$ cat config.mk
export PLATFORM = ihp-sg13g2
export DESIGN_NAME = a51_keystream
export DESIGN_NICKNAME = d
export VERILOG_FILES = /design/src/rtl/a51_pkg.sv /design/src/rtl/a51_lfsr.sv /design/src/rtl/a51_keystream.sv
export SDC_FILE = /design/constraint.sdc
export NUM_CORES = 1
export LEC_CHECK = 0
export BUFFER_PORTS_ARGS = -buffer_cell sg13g2_buf_4
export CAP_MARGIN = 20
export CORE_UTILIZATION = 30
export CTS_CLUSTER_SIZE = 6
export DETAILED_ROUTE_END_ITERATION = 12
export GPL_TIMING_DRIVEN = 0
export HOLD_SLACK_MARGIN = 0.15
export PLACE_DENSITY = 0.45
export SLEW_MARGIN = 20
export SYNTH_ARGS = -nofsm -noshare
export SYNTH_HDL_FRONTEND = slang
export SYNTH_SLANG_ARGS = --single-unit
$ cat constraint.sdc
create_clock -name clock -period 2.6 [get_ports clock]
set_input_delay 0.13 -clock clock [delete_from_list [all_inputs] [get_ports clock]]
set_output_delay 0.13 -clock clock [all_outputs]
set_load 0.01 [all_outputs]
$ cat src/rtl/a51_pkg.sv
// a51_pkg: shared constants for the A5/1 keystream generator -- register
// lengths, feedback tap masks, clock-control bit positions, default frame
// parameters and the sequencing FSM state type.
// Optional build feature: A51_DUAL_BURST_EN (handled in a51_keystream).
package a51_pkg;

    // Register lengths
    localparam int R1_LEN = 19;
    localparam int R2_LEN = 22;
    localparam int R3_LEN = 23;

    // Feedback taps: R1 bits 18,17,16,13; R2 bits 21,20; R3 bits 22,21,20,7
    localparam logic [R1_LEN-1:0] R1_TAPS = 19'h7_2000;
    localparam logic [R2_LEN-1:0] R2_TAPS = 22'h30_0000;
    localparam logic [R3_LEN-1:0] R3_TAPS = 23'h70_0080;

    // Clock-control (majority vote) bit positions
    localparam int R1_CLKBIT = 8;
    localparam int R2_CLKBIT = 10;
    localparam int R3_CLKBIT = 10;

    // Default frame parameters
    localparam int DEF_KEYLEN      = 64;
    localparam int DEF_FRAMENUMLEN = 22;
    localparam int DEF_MIXCYCLES   = 100;
    localparam int DEF_BURSTLEN    = 228;

    // Sequencing FSM
    typedef enum logic [2:0] {
        IDLE       = 3'd0,
        LOAD_KEY   = 3'd1,
        LOAD_FRAME = 3'd2,
        MIX        = 3'd3,
        RUN        = 3'd4
    } a51_state_e;

    // Phase counter width: ceil(log2(BURSTLEN+1)) for the default build, and
    // never narrower than any other phase length it has to count through.
    function automatic int cnt_width(input int burst, input int keylen,
                                     input int frmlen, input int mixlen);
        int m;
        m = burst;
        if (keylen > m) m = keylen;
        if (frmlen > m) m = frmlen;
        if (mixlen > m) m = mixlen;
        return $clog2(m + 1);
    endfunction

endpackage

$ cat src/rtl/a51_lfsr.sv
// a51_lfsr: one A5/1 shift register. A shift moves the register left by one
// and writes the XOR of the tap bits into bit 0; an injection XORs a key or
// frame bit into bit 0 after the shift. Exposes the MSB, the bit that will
// become the MSB on the next shift, and the clock-control bit.
module a51_lfsr
    import a51_pkg::*;
#(
    parameter int              LEN     = R1_LEN,
    parameter logic [LEN-1:0]  TAPMASK = R1_TAPS,
    parameter int              CLKBIT  = R1_CLKBIT
) (
    input  logic clock,
    input  logic reset_n,
    input  logic clear,
    input  logic shift_en,
    input  logic inject_en,
    input  logic inject_bit,
    output logic msb,
    output logic msb_ahead,
    output logic clkbit
);

    logic [LEN-1:0] reg_q;
    logic [LEN-1:0] reg_d;
    logic           feedback;

    // Next state: clear wins; otherwise optional shift then optional injection into bit 0
    always_comb begin
        feedback = ^(reg_q & TAPMASK);
        reg_d    = reg_q;
        if (clear) begin
            reg_d = '0;
        end else begin
            if (shift_en) begin
                reg_d = {reg_q[LEN-2:0], feedback};
            end
            if (inject_en) begin
                reg_d[0] = reg_d[0] ^ inject_bit;
            end
        end
    end

    // Register state, cleared asynchronously
    always_ff @(posedge clock or negedge reset_n) begin
        if (!reset_n) begin
            reg_q <= '0;
        end else begin
            reg_q <= reg_d;
        end
    end

    assign msb       = reg_q[LEN-1];
    assign msb_ahead = reg_q[LEN-2];
    assign clkbit    = reg_q[CLKBIT];

endmodule

$ cat src/rtl/a51_keystream.sv
// a51_keystream: A5/1 keystream generator. Loads the session key and frame
// number into three LFSRs, mixes for MIXCYCLES majority-clocked cycles, then
// streams BURSTLEN keystream bits over a valid/ready handshake.
// Optional build feature: A51_DUAL_BURST_EN adds ks_dir (downlink/uplink half
// indicator) and an extra done pulse after the first half of the burst.
module a51_keystream
    import a51_pkg::*;
#(
    parameter int KEYLEN      = DEF_KEYLEN,
    parameter int FRAMENUMLEN = DEF_FRAMENUMLEN,
    parameter int MIXCYCLES   = DEF_MIXCYCLES,
    parameter int BURSTLEN    = DEF_BURSTLEN
) (
    input  logic                   clock,
    input  logic                   reset_n,
    input  logic                   start,
    input  logic [KEYLEN-1:0]      key,
    input  logic [FRAMENUMLEN-1:0] frame,
    output logic                   busy,
    output logic                   ks_valid,
    input  logic                   ks_ready,
    output logic                   ks_bit,
`ifdef A51_DUAL_BURST_EN
    output logic                   ks_dir,
`endif
    output logic                   done
);

    localparam int CNT_W  = cnt_width(BURSTLEN, KEYLEN, FRAMENUMLEN, MIXCYCLES);
    localparam int KEY_IW = $clog2(KEYLEN);
    localparam int FRM_IW = $clog2(FRAMENUMLEN);

    localparam logic [CNT_W-1:0] KEY_LAST   = CNT_W'(KEYLEN - 1);
    localparam logic [CNT_W-1:0] FRM_LAST   = CNT_W'(FRAMENUMLEN - 1);
    localparam logic [CNT_W-1:0] MIX_LAST   = CNT_W'(MIXCYCLES - 1);
    localparam logic [CNT_W-1:0] BURST_LAST = CNT_W'(BURSTLEN - 1);
`ifdef A51_DUAL_BURST_EN
    localparam logic [CNT_W-1:0] HALF       = CNT_W'(BURSTLEN / 2);
    localparam logic [CNT_W-1:0] HALF_LAST  = CNT_W'(BURSTLEN / 2 - 1);
`endif

    a51_state_e             state_q, state_d;
    logic [CNT_W-1:0]       cnt_q, cnt_d;
    logic [KEYLEN-1:0]      key_q, key_d;
    logic [FRAMENUMLEN-1:0] frame_q, frame_d;
    logic                   done_q, done_d;

    logic       clear_regs;
    logic       shift_all;
    logic       shift_maj;
    logic       inject_en;
    logic       inject_bit;
    logic       maj;
    logic [2:0] msb;
    logic [2:0] msb_ahead;
    logic [2:0] clkbit;
    logic [2:0] step_sel;
    logic [2:0] shift_en;
    logic [2:0] out_bit;

    // Sequencing: phase transitions, phase counter, register strobes and done generation
    always_comb begin
        state_d    = state_q;
        cnt_d      = cnt_q;
        key_d      = key_q;
        frame_d    = frame_q;
        done_d     = 1'b0;
        clear_regs = 1'b0;
        shift_all  = 1'b0;
        shift_maj  = 1'b0;
        inject_en  = 1'b0;
        case (state_q)
            IDLE: begin
                if (start) begin
                    key_d      = key;
                    frame_d    = frame;
                    clear_regs = 1'b1;
                    cnt_d      = '0;
                    state_d    = LOAD_KEY;
                end
            end
            LOAD_KEY: begin
                shift_all = 1'b1;
                inject_en = 1'b1;
                if (cnt_q == KEY_LAST) begin
                    cnt_d   = '0;
                    state_d = LOAD_FRAME;
                end else begin
                    cnt_d = cnt_q + 1'b1;
                end
            end
            LOAD_FRAME: begin
                shift_all = 1'b1;
                inject_en = 1'b1;
                if (cnt_q == FRM_LAST) begin
                    cnt_d   = '0;
                    state_d = MIX;
                end else begin
                    cnt_d = cnt_q + 1'b1;
                end
            end
            MIX: begin
                shift_maj = 1'b1;
                if (cnt_q == MIX_LAST) begin
                    cnt_d   = '0;
                    state_d = RUN;
                end else begin
                    cnt_d = cnt_q + 1'b1;
                end
            end
            RUN: begin
                if (ks_ready) begin
                    shift_maj = 1'b1;
                    if (cnt_q == BURST_LAST) begin
                        cnt_d   = '0;
                        state_d = IDLE;
                        done_d  = 1'b1;
                    end else begin
                        cnt_d = cnt_q + 1'b1;
                    end
`ifdef A51_DUAL_BURST_EN
                    if (cnt_q == HALF_LAST) begin
                        done_d = 1'b1;
                    end
`endif
                end
            end
            default: begin
                state_d = IDLE;
            end
        endcase
    end

    // Control state, cleared asynchronously so a reset abandons any frame in flight
    always_ff @(posedge clock or negedge reset_n) begin
        if (!reset_n) begin
            state_q <= IDLE;
            cnt_q   <= '0;
            key_q   <= '0;
            frame_q <= '0;
            done_q  <= 1'b0;
        end else begin
            state_q <= state_d;
            cnt_q   <= cnt_d;
            key_q   <= key_d;
            frame_q <= frame_d;
            done_q  <= done_d;
        end
    end

    // Key bit j during LOAD_KEY, frame bit j during LOAD_FRAME
    assign inject_bit = (state_q == LOAD_FRAME) ? frame_q[cnt_q[FRM_IW-1:0]]
                                                : key_q[cnt_q[KEY_IW-1:0]];

    assign maj = (clkbit[0] & clkbit[1]) | (clkbit[0] & clkbit[2]) | (clkbit[1] & clkbit[2]);

    // Per-register clock control. Keystream bit i is defined on the registers
    // after their (i+1)-th post-mix majority step, so the output previews the
    // MSB each register will hold once the pending step is taken; the step
    // commits only on a transfer, so ks_bit stays stable while stalled.
    generate
        for (genvar gi = 0; gi < 3; gi++) begin : g_ctl
            assign step_sel[gi] = (clkbit[gi] == maj);
            assign shift_en[gi] = shift_all | (shift_maj & step_sel[gi]);
            assign out_bit[gi]  = step_sel[gi] ? msb_ahead[gi] : msb[gi];
        end
    endgenerate

    a51_lfsr #(.LEN(R1_LEN), .TAPMASK(R1_TAPS), .CLKBIT(R1_CLKBIT)) u_r1 (
        .clock      (clock),
        .reset_n    (reset_n),
        .clear      (clear_regs),
        .shift_en   (shift_en[0]),
        .inject_en  (inject_en),
        .inject_bit (inject_bit),
        .msb        (msb[0]),
        .msb_ahead  (msb_ahead[0]),
        .clkbit     (clkbit[0])
    );

    a51_lfsr #(.LEN(R2_LEN), .TAPMASK(R2_TAPS), .CLKBIT(R2_CLKBIT)) u_r2 (
        .clock      (clock),
        .reset_n    (reset_n),
        .clear      (clear_regs),
        .shift_en   (shift_en[1]),
        .inject_en  (inject_en),
        .inject_bit (inject_bit),
        .msb        (msb[1]),
        .msb_ahead  (msb_ahead[1]),
        .clkbit     (clkbit[1])
    );

    a51_lfsr #(.LEN(R3_LEN), .TAPMASK(R3_TAPS), .CLKBIT(R3_CLKBIT)) u_r3 (
        .clock      (clock),
        .reset_n    (reset_n),
        .clear      (clear_regs),
        .shift_en   (shift_en[2]),
        .inject_en  (inject_en),
        .inject_bit (inject_bit),
        .msb        (msb[2]),
        .msb_ahead  (msb_ahead[2]),
        .clkbit     (clkbit[2])
    );

    assign busy     = (state_q != IDLE);
    assign ks_valid = (state_q == RUN);
    assign ks_bit   = ks_valid & (^out_bit);
    assign done     = done_q;
`ifdef A51_DUAL_BURST_EN
    assign ks_dir   = ks_valid & (cnt_q >= HALF);
`endif

endmodule

After elaboration in Yosys (flattened, before gate mapping). Index checks and enable logic that the tools add are counted.

Flip-flop bits (word level): 162. Bits in latches: 0. RAM bits: 0. Bits in read-only memories: 0. Bits of input ports: 90. Output and inout bits: 4. Word-level logic and storage cells: 102. Memories: 0.

Add/sub/neg operators: 1. $mul: 0. Divide/modulo/power cells: 0. $lt $le $gt $ge: 2. Eq/ne operators: 17. Shift operators: 0. Multiplexer cells: 42. Bitwise operators: 15. Reduce and logical (&&, ||, !) cells: 14.

Operators with widths (number): $mux W23 (3); $mux W22 (3); $mux W19 (3); $mux W8 (6); $pmux W8 S5 (1); $reduce_xor A23 Y1 (1); $reduce_xor A22 Y1 (1); $reduce_xor A19 Y1 (1); $mux W3 (6); $mux W1 (16); $pmux W3 S5 (1); $add A8 B1 Y8 const B (1); $eq A8 B5 Y1 const B (1); $eq A8 B6 Y1 const B (1); $eq A8 B7 Y1 const B (1); $eq A8 B8 Y1 const B (1); $ne A2 B2 Y1 const B (4); $and A1 B1 Y1 (7); $lt A6 B7 Y1 const B (1); $bmux W1 S6 (1); $eq A3 B2 Y1 const B (2); $lt A5 B6 Y1 const B (1); $reduce_and A6 Y1 (1); $reduce_bool A2 Y1 (3); other kinds (15) (24).

Logic depth before layout (Yosys ltp). Gate-level depths: netlist of the first run.

Depth in word-level cells: 11. Gate-level depth with buffers: 10. Mapped depth without buffers: 7.

Cells and area by module. Synthesis of the first run repeated with hierarchy kept, for this count alone.

Cell total of the unflattened synthesis: 656. Area, all modules: 14152.2 um^2.

By module, submodules not included: a51_keystream (instances 1, cells an instance 358, area each 8919.5 um^2, sequential area each 4800.9 um^2); a51_lfsr (u_r3) (instances 1, cells an instance 109, area each 1894.2 um^2, sequential area each 1126.7 um^2); a51_lfsr (u_r2) (instances 1, cells an instance 98, area each 1765.4 um^2, sequential area each 1077.8 um^2); a51_lfsr (u_r1) (instances 1, cells an instance 91, area each 1573.1 um^2, sequential area each 930.8 um^2).

Least setup slack after synthesis of the first run. No wires, ideal clock.

Path kind: register -> register. From: reg cnt_q[0]. To: reg state_q[2]. Library setup time: 122 ps. Arrival: 1360 ps. Data required time: 2478 ps. Setup slack: 1118 ps. Stages on the path, launching flop included: 9. Buffers on the path: 2. Period minus slack after synthesis: 1482 ps. Cell sequence: dfrbpq_1 buf_16 and2_1 buf_8 and4_2 a21oi_1 mux2_2 nor4_2 mux2_1.

Cells in the longest elaborated chain, start to end: 3. Elaborated cells on any way between the ends: 9. Those cells by class: eq/ne: 8; reduce/logical: 1.

Ends and longest elaborated chain: from (decl) (RTL line a51_keystream.sv:43) `logic [CNT_W-1:0] cnt_q, cnt_d;`; from (signal assigned) (RTL line a51_keystream.sv:144) `cnt_q <= cnt_d;`; $eq A8 B7 Y1, or another cell as far along (RTL line a51_keystream.sv:104) `if (cnt_q == MIX_LAST) begin`; $ne A2 B2 Y1 (no line) / $ne A2 B1 Y1 (equally long branches); $reduce_and A6 Y1 (no line) *; to (signal assigned) (RTL line a51_keystream.sv:143) `state_q <= state_d;`; to (decl) (RTL line a51_keystream.sv:42) `a51_state_e state_q, state_d;`.

Mark *: on every way between the ends. The rest lies on a longest branch, timed or not. A chain may end at the register's enable or synchronous reset.

Worst setup path after layout of the first run.
From: reg cnt_q[0]. To: reg u_r3.reg_q[0].

Cells in the longest elaborated chain, start to end: 6. Elaborated cells on any way between the ends: 8. Those cells by class: mux: 7; bitwise: 1.

Ends and longest elaborated chain: $bmux W1 S6 / $bmux W1 S5 (equally long branches) (RTL line a51_keystream.sv:153, a51_keystream.sv:152); $mux W1 (on tied branches) (RTL line a51_keystream.sv:153, a51_keystream.sv:152); $mux W1 * (RTL line a51_keystream.sv:152) `assign inject_bit = (state_q == LOAD_FRAME) ? frame_q[cnt_q[FRM_IW-1:0]]`; $xor A1 B1 Y1 * (RTL line a51_lfsr.sv:38) `reg_d[0] = reg_d[0] ^ inject_bit;`; $mux W1 * (RTL line a51_lfsr.sv:37) `if (inject_en) begin`; $mux W23 * (RTL line a51_lfsr.sv:31) `if (clear) begin`; net u_r3.reg_d[0] (RTL line a51_lfsr.sv:24) `logic [LEN-1:0] reg_d;`; to (signal assigned) (RTL line a51_lfsr.sv:48) `reg_q <= reg_d;`; to (decl) (RTL line a51_lfsr.sv:23) `logic [LEN-1:0] reg_q;`.

Mark *: on every way through the listed nets, which the timed path passes. The rest lies on a longest branch. The select of a mux whose other input is x is not followed.

==> results of run 1 <==
==> layout by cell type, fill, tap and decap left out, drive strengths merged <==
master       count
dlygate4sd3     88
or2              5
a21o            10
or3              2
nand3b           4
nor2            23
and2             9
mux4             9
mux2           116
o21ai           73
dfrbpq         162
inv              9
and3             3
nor3             8
nand3           27
xor2             2
nand4            9
xnor2           10
a21oi           10
nand2b          10
or4              1
a221oi           6
buf            265
nor4             3
nor2b            5
a22oi            3
nand2          141
and4             6
==> metrics by stage <==
| stage | total power, mW | hold slack [ns] | worst slack [ns] | cell area (um2) | instances |
|---|---|---|---|---|---|
| after floorplan | 3.38 | 0.227 | 1.12 | 14300 | 718 |
| after global placement | 3.49 | 0.269 | 0.882 | 15700 | 811 |
| after detailed placement | 3.49 | 0.272 | 0.0546 | 16200 | 880 |
| after CTS | 6.26 | 0.280 | 0.0395 | 19100 | 1019 |
| after global routing | 6.37 | 0.297 | 0.0847 | 19200 | 1019 |
| final | 6.21 | 0.268 | 0.284 | 19200 | 1019 |
==> worst register-to-register path: stages (launching register included) <==
cell and delay [ns]:
dfrbpq_1 0.25, buf_16 0.11, buf_2 0.23, buf_8 0.15
buf_1 0.24, nor2b_1 0.27, a221oi_1 0.15, nor2_1 0.07
a221oi_1 0.10, nor3_1 0.35, nand3b_1 0.15, and4_1 0.12
==> worst paths after layout <==
check	start	endpoint	slack (ns)	cells past startpoint
max in group asynchronous	reset_n	u_r1.reg_q[7]	1.35	6
min in group clock	u_r3.reg_q[6]	u_r3.reg_q[7]	0.28	2
worst min register to register	u_r3.reg_q[6]	u_r3.reg_q[7]	0.28	2
worst min-delay path	reset_n	key_q[62]	0.27	3
worst max register to register	cnt_q[0]	u_r3.reg_q[0]	0.28	11
worst max-delay path	cnt_q[0]	u_r3.reg_q[0]	0.28	11
==> per-layer routing <==
layer	up-vias	track usage
Metal5	-	0
Metal4	2	0.000605
Metal3	70	0.0967
Metal2	2837	0.163
Metal1	3241	-
==> where the power goes <==
group / internal (mW) / switching, mW
clock: 1.83 / 0.840
sequential: 3.34 / 0
combinational: 0.139 / 0.0638
==> sequential cells by signal (all words and copies together), names as in the netlist <==
signal,flops
u_r3.reg_q,23
u_r2.reg_q,22
done,1
key_q,64
u_r1.reg_q,19
frame_q,22
cnt_q,8
state_q,3
==> cell families (layout without fill, tap and decap cells) <==
family          after synthesis  in the layout
buf+inv                      61            362
xor+xnor                     12             12
flops                       162            162
mux                         125            125
simple gates                256            256
compound gates              102            102
==> area by class of cell <==
cell class | instances | area, um2 | share of cell area
Buffer | 54 | 611 | 0.0319
Multi-Input combinational cell | 495 | 5760 | 0.301
Clock buffer | 49 | 1500 | 0.0785
Sequential cell | 162 | 7940 | 0.414
Inverter | 7 | 38.1 | 0.00199
Clock inverter | 2 | 10.9 | 0.000568
Timing Repair Buffer | 250 | 3290 | 0.172
==> repair_timing <==
item	in CTS	in global routing
gates resized for setup	0	1
hold endpoints to repair	88	0
endpoints found under the setup margin	0	8
hold buffers	88	0
==> results.sh, run 1 <==
export IMPL_status="finished with violations"
export IMPL_violations="fanout limit"
export IMPL_hpwl_um=23600
export IMPL_min_path_type="in2async"
export IMPL_rows=57
export IMPL_wl_metal2_um=17200
export IMPL_final_setup_tns_ns=0
export IMPL_io_buffers=93
export IMPL_wire_per_inst_um=30.2
export IMPL_clock_sinks=162
export IMPL_yosys_area_share_simple=0.149
export IMPL_layout_nets=1109
export IMPL_syn_area_per_cell_um2=20.0
export IMPL_ir_drop_mv=6.24
export IMPL_drv_cap=0
export IMPL_dr_pass1_iters=4
export IMPL_timing_final_crit_share=0.891
export IMPL_drive_gt1_frac=0.165
export IMPL_critPathTopFamily="simple AND/OR/NAND/NOR gates"
export IMPL_drc_errors=0
export IMPL_cp_required_ns=2.85
export IMPL_taps=0
export IMPL_ys_top_cells_by_count="dfrbpq_1, nand2_1, mux2_1"
export IMPL_die_y_um=254
export IMPL_ant_nets=0
export IMPL_worstSetupStartpointType="flop"
export IMPL_design_die_area_mm2=0.0644
export IMPL_grt_pass1_vias=6703
export IMPL_synth_seq_area_share=0.553
export IMPL_wl_metal3_um=13000
export IMPL_synth_top_area_frac=0.553
export IMPL_grt_pass1_wl_um=47100
export IMPL_fin_crit_ns=2.32
export IMPL_syn_nets=808
export IMPL_coreArea_mm2=0.0471
export IMPL_synth_cells=718
export IMPL_cts_root_buffer="buf_8"
export IMPL_clock_skew_final_ns=0.00539
export IMPL_synth_xor_area_share=0.0121
export IMPL_slew_headroom=0.847
export IMPL_setup_viol=0
export IMPL_grt_usage=0.0634
export IMPL_cts_tree="done"
export IMPL_critPathBufInv=4
export IMPL_via_per_inst=6.04
export IMPL_path_max_fanout=8
export IMPL_fillers=2783
export IMPL_synth_most_common_cell="dfrbpq_1"
export IMPL_synth_comb_area_leader="multiplexers"
export IMPL_final_util=0.407
export IMPL_yosys_area_top_type="dfrbpq_1"
export IMPL_clock_latency_ns=0.37
export IMPL_initial_core_util=0.305
export IMPL_cts_inserted_buffers=49
export IMPL_cp_common_cell="a221oi_1"
export IMPL_drv_slew=0
export IMPL_cp_data_arrival_time_ns=2.56
export IMPL_synth_main_ff_cell="dfrbpq_1"
export IMPL_cts_setup_buffers=0
export IMPL_antenna_found_initial=0
export IMPL_tightest_slew_ns=0.384
export IMPL_rsz0062_at_grt="no"
export IMPL_drt_iter0_markers=275
export IMPL_grt_overflow=0
export IMPL_cp_slowest_cell="nor3_1"
export IMPL_ios=94
export IMPL_synthMuxAreaShare=0.171
export IMPL_crit_type="reg2reg"
export IMPL_clkTransAtPathRegs_ns=0.03
export IMPL_synth_area_mm2=0.0143
export IMPL_clock_path_buffers=3
export IMPL_yosysWarnings=1
export IMPL_diodes=0
export IMPL_synth_distinct_cells=36
export IMPL_final_hold_viol_count=0
export IMPL_synth_seq_cells=162
export IMPL_gp_congestion=0.521
export IMPL_wirelength_um=30800
export IMPL_clock_fmax_ghz=0.432
export IMPL_crit_path_end_kind="flop"
export IMPL_htreeDepth=5
export IMPL_metal4_length_um=591
export IMPL_drv_fanout=1
export IMPL_vias=6150
export IMPL_synth_compound_area_share=0.0697
export IMPL_area_growth_synth_to_final_pct=33.5
export IMPL_grt_max_degree=17
export IMPL_powerDensity_mw_per_mm2=324
export IMPL_topRoutingLayerUsed="Metal5"
export IMPL_leakagePower_nw=1910
export IMPL_synthTopCellsByArea="dfrbpq_1, mux2_1, nand2_1"
export IMPL_critPathMaxStageDelay_ns=0.35
export IMPL_die_w_um=254
export IMPL_cp_cell_sequence="buf_16 -> buf_2 -> buf_8 -> buf_1 -> nor2b_1 -> a221oi_1 -> nor2_1 -> a221oi_1 -> nor3_1 -> nand3b_1 -> and4_1"
(Power assumes the default switching activity.)
==> run 2, diff against run 1 <==
Settings changed: CORE_UTILIZATION 30 to 50, CTS_CLUSTER_DIAMETER set to 120, PLACE_DENSITY 0.45 to 0.7.
==> run 2 against run 1 <==
Compared with the run above:
- non-clock buffer count unchanged
- the flow still finishes with violations (fanout limit)
- critical path depth unchanged
- sequential share of layout area about the same
- cell count unchanged
- total power about the same
- via count increased by 4.2%
- critical endpoint unchanged
==> results.sh, run 2 (synthesis gave the netlist of run 1 again) <==
export IMPL_cts_inserted_buffers=49
export IMPL_slew_headroom=0.850
export IMPL_coreArea_mm2=0.0281
export IMPL_antenna_found_initial=0
export IMPL_die_w_um=204
export IMPL_timing_final_ws_setup_ns=0.203
export IMPL_grt_pass1_wl_um=46900
export IMPL_grt_overflow=0
export IMPL_cts_root_buffer="buf_8"
export IMPL_crit_type="reg2reg"
export IMPL_regMostFlops="key_q"
export IMPL_rsz0062_at_grt="no"
export IMPL_grt_usage=0.0978
export IMPL_gp_congestion=0.540
export IMPL_clock_latency_ns=0.37
export IMPL_critPathMaxStageDelay_ns=0.31
export IMPL_grt_pass1_vias=6744
export IMPL_metal4_usage=0.00597
export IMPL_clock_fmax_ghz=0.417
export IMPL_initial_core_util=0.511
export IMPL_power_mw=6.21
export IMPL_setup_viol=0
export IMPL_largest_reg_flops=64
export IMPL_seq_area_mm2=0.00794
export IMPL_cp_required_ns=2.85
export IMPL_drive_gt1_frac=0.165
export IMPL_final_common_cell="dfrbpq_1"
export IMPL_final_setup_tns_ns=0
export IMPL_powerDensity_mw_per_mm2=324
export IMPL_grt_util_metal3=0.139
export IMPL_clock_skew_final_ns=0.00831
export IMPL_wirelength_um=30200
export IMPL_min_path_type="in2async"
export IMPL_rows=44
export IMPL_tightest_slew_ns=0.377
export IMPL_clock_sinks=162
export IMPL_area_growth_synth_to_final_pct=33.5
export IMPL_clock_path_buffers=3
export IMPL_clkTransAtPathRegs_ns=0.03
export IMPL_design_die_area_mm2=0.0418
export IMPL_via_per_inst=6.29
export IMPL_dr_pass1_iters=5
export IMPL_largest_registers="key_q x64, u_r3.reg_q x23"
export IMPL_htreeDepth=5
export IMPL_fin_crit_ns=2.40
export IMPL_drc_errors=0
export IMPL_cts_tree="done"
export IMPL_grt_max_degree=17
export IMPL_path_max_fanout=8
export IMPL_drv_fanout=1
export IMPL_violations="fanout limit"
export IMPL_ir_drop_mv=9.10
export IMPL_grt_most_used_layer="Metal2"
export IMPL_cts_setup_buffers=0
export IMPL_cp_data_arrival_time_ns=2.65
export IMPL_die_y_um=204
export IMPL_io_buffers=93
export IMPL_drt_iter0_markers=393
export IMPL_hpwl_um=21300
export IMPL_timing_final_crit_share=0.922
export IMPL_worstSetupStartpointType="flop"
export IMPL_layout_nets=1109
export IMPL_taps=0
export IMPL_status="finished with violations"
export IMPL_cp_cell_sequence="buf_16 -> buf_1 -> buf_8 -> buf_1 -> inv_1 -> mux4_1 -> and2_1 -> o21ai_1 -> a21oi_1 -> a22oi_1 -> and4_1"
export IMPL_final_cell_mix="dfrbpq_1, nand2_1, mux2_1, buf_1, buf_4"
export IMPL_drv_cap=0
export IMPL_leakagePower_nw=746
export IMPL_drv_slew=0
export IMPL_final_hold_viol_count=0
export IMPL_place_worst_setup_slack_ns=0.198
export IMPL_ant_nets=0
export IMPL_fillers=1178
export IMPL_cp_slowest_cell="buf_1"
export IMPL_ios=94
export IMPL_wire_per_inst_um=29.7
export IMPL_final_util=0.682
export IMPL_vias=6410
export IMPL_crit_path_end_kind="flop"
export IMPL_global_route_usage_metal2=0.260
export IMPL_cp_common_cell="buf_1"
export IMPL_diodes=0
export IMPL_multiInputGateArea_mm2=0.00577
-- run 2: cell count changes in the layout (fill, tap and decap cells not counted) --
cell    before  now
buf_1      102  103
buf_2       11   10
nor3_1       8    7
nor3_2       0    1
-- run 2: worst paths after layout --
check | start | to | slack (ns) | cells after the start
max in group asynchronous | reset_n | u_r2.reg_q[13] | 1.72 | 5
setup / recovery | cnt_q[0] | u_r3.reg_q[0] | 0.20 | 11
min in group clock | u_r3.reg_q[12] | u_r3.reg_q[13] | 0.28 | 2
setup reg to reg | cnt_q[0] | u_r3.reg_q[0] | 0.20 | 11
hold / removal | reset_n | u_r3.reg_q[16] | 0.26 | 3
hold reg to reg | u_r3.reg_q[12] | u_r3.reg_q[13] | 0.28 | 2
-- run 2: stage by stage --
stage / std cells / hold WS [ns] / instance area [um2]
floorplan: 718 / 0.227 / 14300
global placement: 811 / 0.268 / 15700
detailed placement: 880 / 0.276 / 16200
CTS: 1019 / 0.257 / 19100
global route: 1019 / 0.276 / 19200
finish: 1019 / 0.264 / 19200
-- run 2: worst max-delay path: cells and delay by family (launching register included) --
kind | cells | cell delay [ns]
multiplexers | 1 | 0.17
AO/OA/AOI/OAI | 3 | 0.51
buffers and inverters | 5 | 1.09
AND/OR/NAND/NOR | 2 | 0.26
flip-flops | 1 | 0.26
-- run 2: report_power, final --
group          total, mW  switching, mW  internal, mW
Sequential          3.35              0          3.35
Clock               2.66          0.836          1.83
Combinational      0.207         0.0681         0.139
-- run 2: routing by layer --
| layer | up-vias | routed length [um] |
|---|---|---|
| Metal1 | 3253 | - |
| Metal2 | 2993 | 16900 |
| Metal3 | 164 | 12000 |
| Metal4 | 0 | 1260 |
| Metal5 | - | 0 |
-- run 2: cell type report --
cell class | instances | share of cell area
flip-flops and latches | 162 | 0.414
multi-input cells | 495 | 0.301
repair buffers | 250 | 0.172
clock buffers | 49 | 0.0785
plain buffers | 54 | 0.0319
inverters | 7 | 0.00199
clock inverters | 2 | 0.000568
-- run 2: what timing repair did --
action | CTS | global route
hold buffers | 88 | 0
resized for setup | 0 | 1
endpoints found under the setup margin | 0 | 1
endpoints found under the hold margin | 89 | 0
==> run 3, diff against run 2 <==
Settings changed: ABC_AREA set to 1.
==> run 3 against run 2 <==
Compared with the run above:
- the flow still finishes with violations (fanout limit)
- sequential share of layout area about the same
- core utilization decreased by 0.077 points
- clock power barely moved
- cell count up 10%
- non-clock buffer count fell by 17
- synthesized cell count grew 15%
==> results.sh, run 3 <==
export IMPL_diodes=0
export IMPL_final_cell_mix="nand2_1, dfrbpq_1, buf_4, o21ai_1, inv_1"
export IMPL_drv_slew=0
export IMPL_drv_cap=0
export IMPL_synth_compound_area_share=0.0772
export IMPL_slew_headroom=0.879
export IMPL_path_max_fanout=8
export IMPL_grt_usage=0.0947
export IMPL_synth_comb_area_leader="simple AND/OR/NAND/NOR gates"
export IMPL_taps=0
export IMPL_synth_xor_area_share=0.0121
export IMPL_crit_path_end_kind="flop"
export IMPL_coreArea_mm2=0.0281
export IMPL_power_mw=11.4
export IMPL_rsz0062_at_grt="no"
export IMPL_clkTransAtPathRegs_ns=0.03
export IMPL_drt_iter0_markers=370
export IMPL_clock_skew_final_ns=0.00632
export IMPL_cp_required_ns=2.84
export IMPL_vias=6380
export IMPL_timing_final_crit_share=0.874
export IMPL_placed_area_mm2=0.0162
export IMPL_htreeDepth=5
export IMPL_synth_cells=825
export IMPL_drive_gt1_frac=0.189
export IMPL_synth_area_mm2=0.0144
export IMPL_antenna_found_initial=0
export IMPL_clock_path_buffers=3
export IMPL_fillers=1255
export IMPL_rows=44
export IMPL_setup_viol=0
export IMPL_grt_pass1_wl_um=45200
export IMPL_clock_fmax_ghz=0.440
export IMPL_tightest_slew_ns=0.304
export IMPL_cts_root_buffer="buf_8"
export IMPL_final_hold_viol_count=0
export IMPL_wl_metal3_um=13600
export IMPL_initial_core_util=0.511
export IMPL_final_util=0.681
export IMPL_status="finished with violations"
export IMPL_ys_top_cells_by_count="nand2_1, dfrbpq_1, o21ai_1"
export IMPL_synthTopCellsByArea="dfrbpq_1, mux2_1, nand2_1"
export IMPL_ant_nets=0
export IMPL_worstSetupStartpointType="flop"
export IMPL_cts_inserted_buffers=49
export IMPL_grt_max_degree=17
export IMPL_die_y_um=204
export IMPL_yosysWarnings=1
export IMPL_cp_data_arrival_time_ns=2.52
export IMPL_die_w_um=204
export IMPL_multiInputGateArea_mm2=0.00523
export IMPL_metal4_length_um=731
export IMPL_area_growth_synth_to_final_pct=33.2
export IMPL_wire_per_inst_um=25.9
export IMPL_ios=94
export IMPL_synth_distinct_cells=29
export IMPL_io_buffers=93
export IMPL_grt_overflow=0
export IMPL_fin_hold_ws_ns=0.210
export IMPL_clock_sinks=162
export IMPL_crit_type="reg2reg"
export IMPL_gp_congestion=0.523
export IMPL_synth_main_ff_cell="dfrbpq_1"
export IMPL_seq_area_mm2=0.00794
export IMPL_synth_most_common_cell="nand2_1"
export IMPL_cts_setup_buffers=0
export IMPL_wl_metal2_um=14700
export IMPL_synth_seq_cells=162
export IMPL_final_setup_tns_ns=0
export IMPL_design_die_area_mm2=0.0418
export IMPL_leakagePower_nw=739
export IMPL_grt_pass1_vias=6876
export IMPL_syn_area_per_cell_um2=17.4
export IMPL_fin_crit_ns=2.27
export IMPL_min_path_type="in2reg"
export IMPL_wirelength_um=29000
export IMPL_synth_seq_area_share=0.553
export IMPL_final_common_cell="nand2_1"
export IMPL_drv_fanout=1
export IMPL_layout_nets=1212
export IMPL_ir_drop_mv=10.5
export IMPL_largest_registers="key_q x64, u_r3.reg_q x23"
export IMPL_drc_errors=0
export IMPL_via_per_inst=5.69
export IMPL_regMostFlops="key_q"
export IMPL_clock_latency_ns=0.37
export IMPL_syn_nets=915
export IMPL_cts_tree="done"
export IMPL_powerDensity_mw_per_mm2=597
export IMPL_dr_pass1_iters=4
export IMPL_violations="fanout limit"
export IMPL_design_area_mm2=0.0191
export IMPL_yosys_area_top_type="dfrbpq_1"
export IMPL_largest_reg_flops=64
export IMPL_synth_top_area_frac=0.553
export IMPL_yosys_area_share_simple=0.180
export IMPL_synthMuxAreaShare=0.0948
export IMPL_hpwl_um=21000
[run 3: changes by cell type after synthesis, sizes merged, moves of 18 or more]
cell and change:
inv +90, mux2 -41, nand2 +36, nor2 +21
o21ai +20, nor2b +18
[run 3: report_power, final]
group / internal [mW] / switching, mW
registers: 4.90 / 0.367
clock network: 1.83 / 0.821
logic: 1.71 / 1.81
[run 3: cells by family after synthesis]
group	count (synthesis)
AOI/OAI and AO/OA	119
xor gates and xnor gates	12
buffers and inverters	138
DFF	162
muxes	75
and+or+nand+nor	319
[run 3: final cells by class]
| type | count | area share |
|---|---|---|
| Sequential cell | 162 | 0.415 |
| Multi-Input combinational cell | 525 | 0.273 |
| Timing Repair Buffer | 246 | 0.170 |
| Clock buffer | 49 | 0.0786 |
| Buffer | 41 | 0.0329 |
| Inverter | 97 | 0.0297 |
| Clock inverter | 2 | 0.000569 |
[run 3: path summary, 6_finish.rpt]
path                                    start            end  slack, ns  depth (start not counted)
worst min register to register  u_r3.reg_q[2]  u_r3.reg_q[3]       0.28                          2
worst max register to register       cnt_q[0]  u_r2.reg_q[0]       0.33                         17
min in group asynchronous             reset_n  u_r1.reg_q[5]       0.48                          3
worst min-delay path                    start     state_q[1]       0.21                          6
max in group asynchronous             reset_n      key_q[42]       1.41                          6
worst max-delay path                 cnt_q[0]  u_r2.reg_q[0]       0.33                         17
[run 3: metrics by stage]
step	setup slack, ns	cells
after floorplan	1.40	825
after global placement	1.11	918
after detailed placement	0.372	983
after CTS	0.331	1122
after global routing	0.124	1122
final	0.326	1122
[run 3: what timing repair did]
action	4_1_cts	5_1_grt
hold buffers	88	0
endpoints found under the hold margin	89	0
gates resized for setup	0	0
[run 3: per-layer routing]
metal   track usage  part of all wire  vias to the layer above
Metal4      0.00202             0.025                        0
Metal5            0                 0                        -
Metal2        0.223              0.51                     2916
Metal1            -                 -                     3377
Metal3        0.160              0.47                       87
[run 3: critical path, stage by stage (launching register included)]
cell	delay (ns)
dfrbpq_1	0.22
buf_16	0.10
buf_1	0.23
inv_4	0.07
buf_8	0.09
buf_1	0.20
buf_8	0.14
buf_1	0.22
nand2b_1	0.09
nand3_1	0.08
nand2_1	0.06
nand3_1	0.14
nand2_1	0.06
nand2_1	0.07
a21oi_2	0.11
nand2_1	0.12
nand2b_1	0.06
nor2b_1	0.10
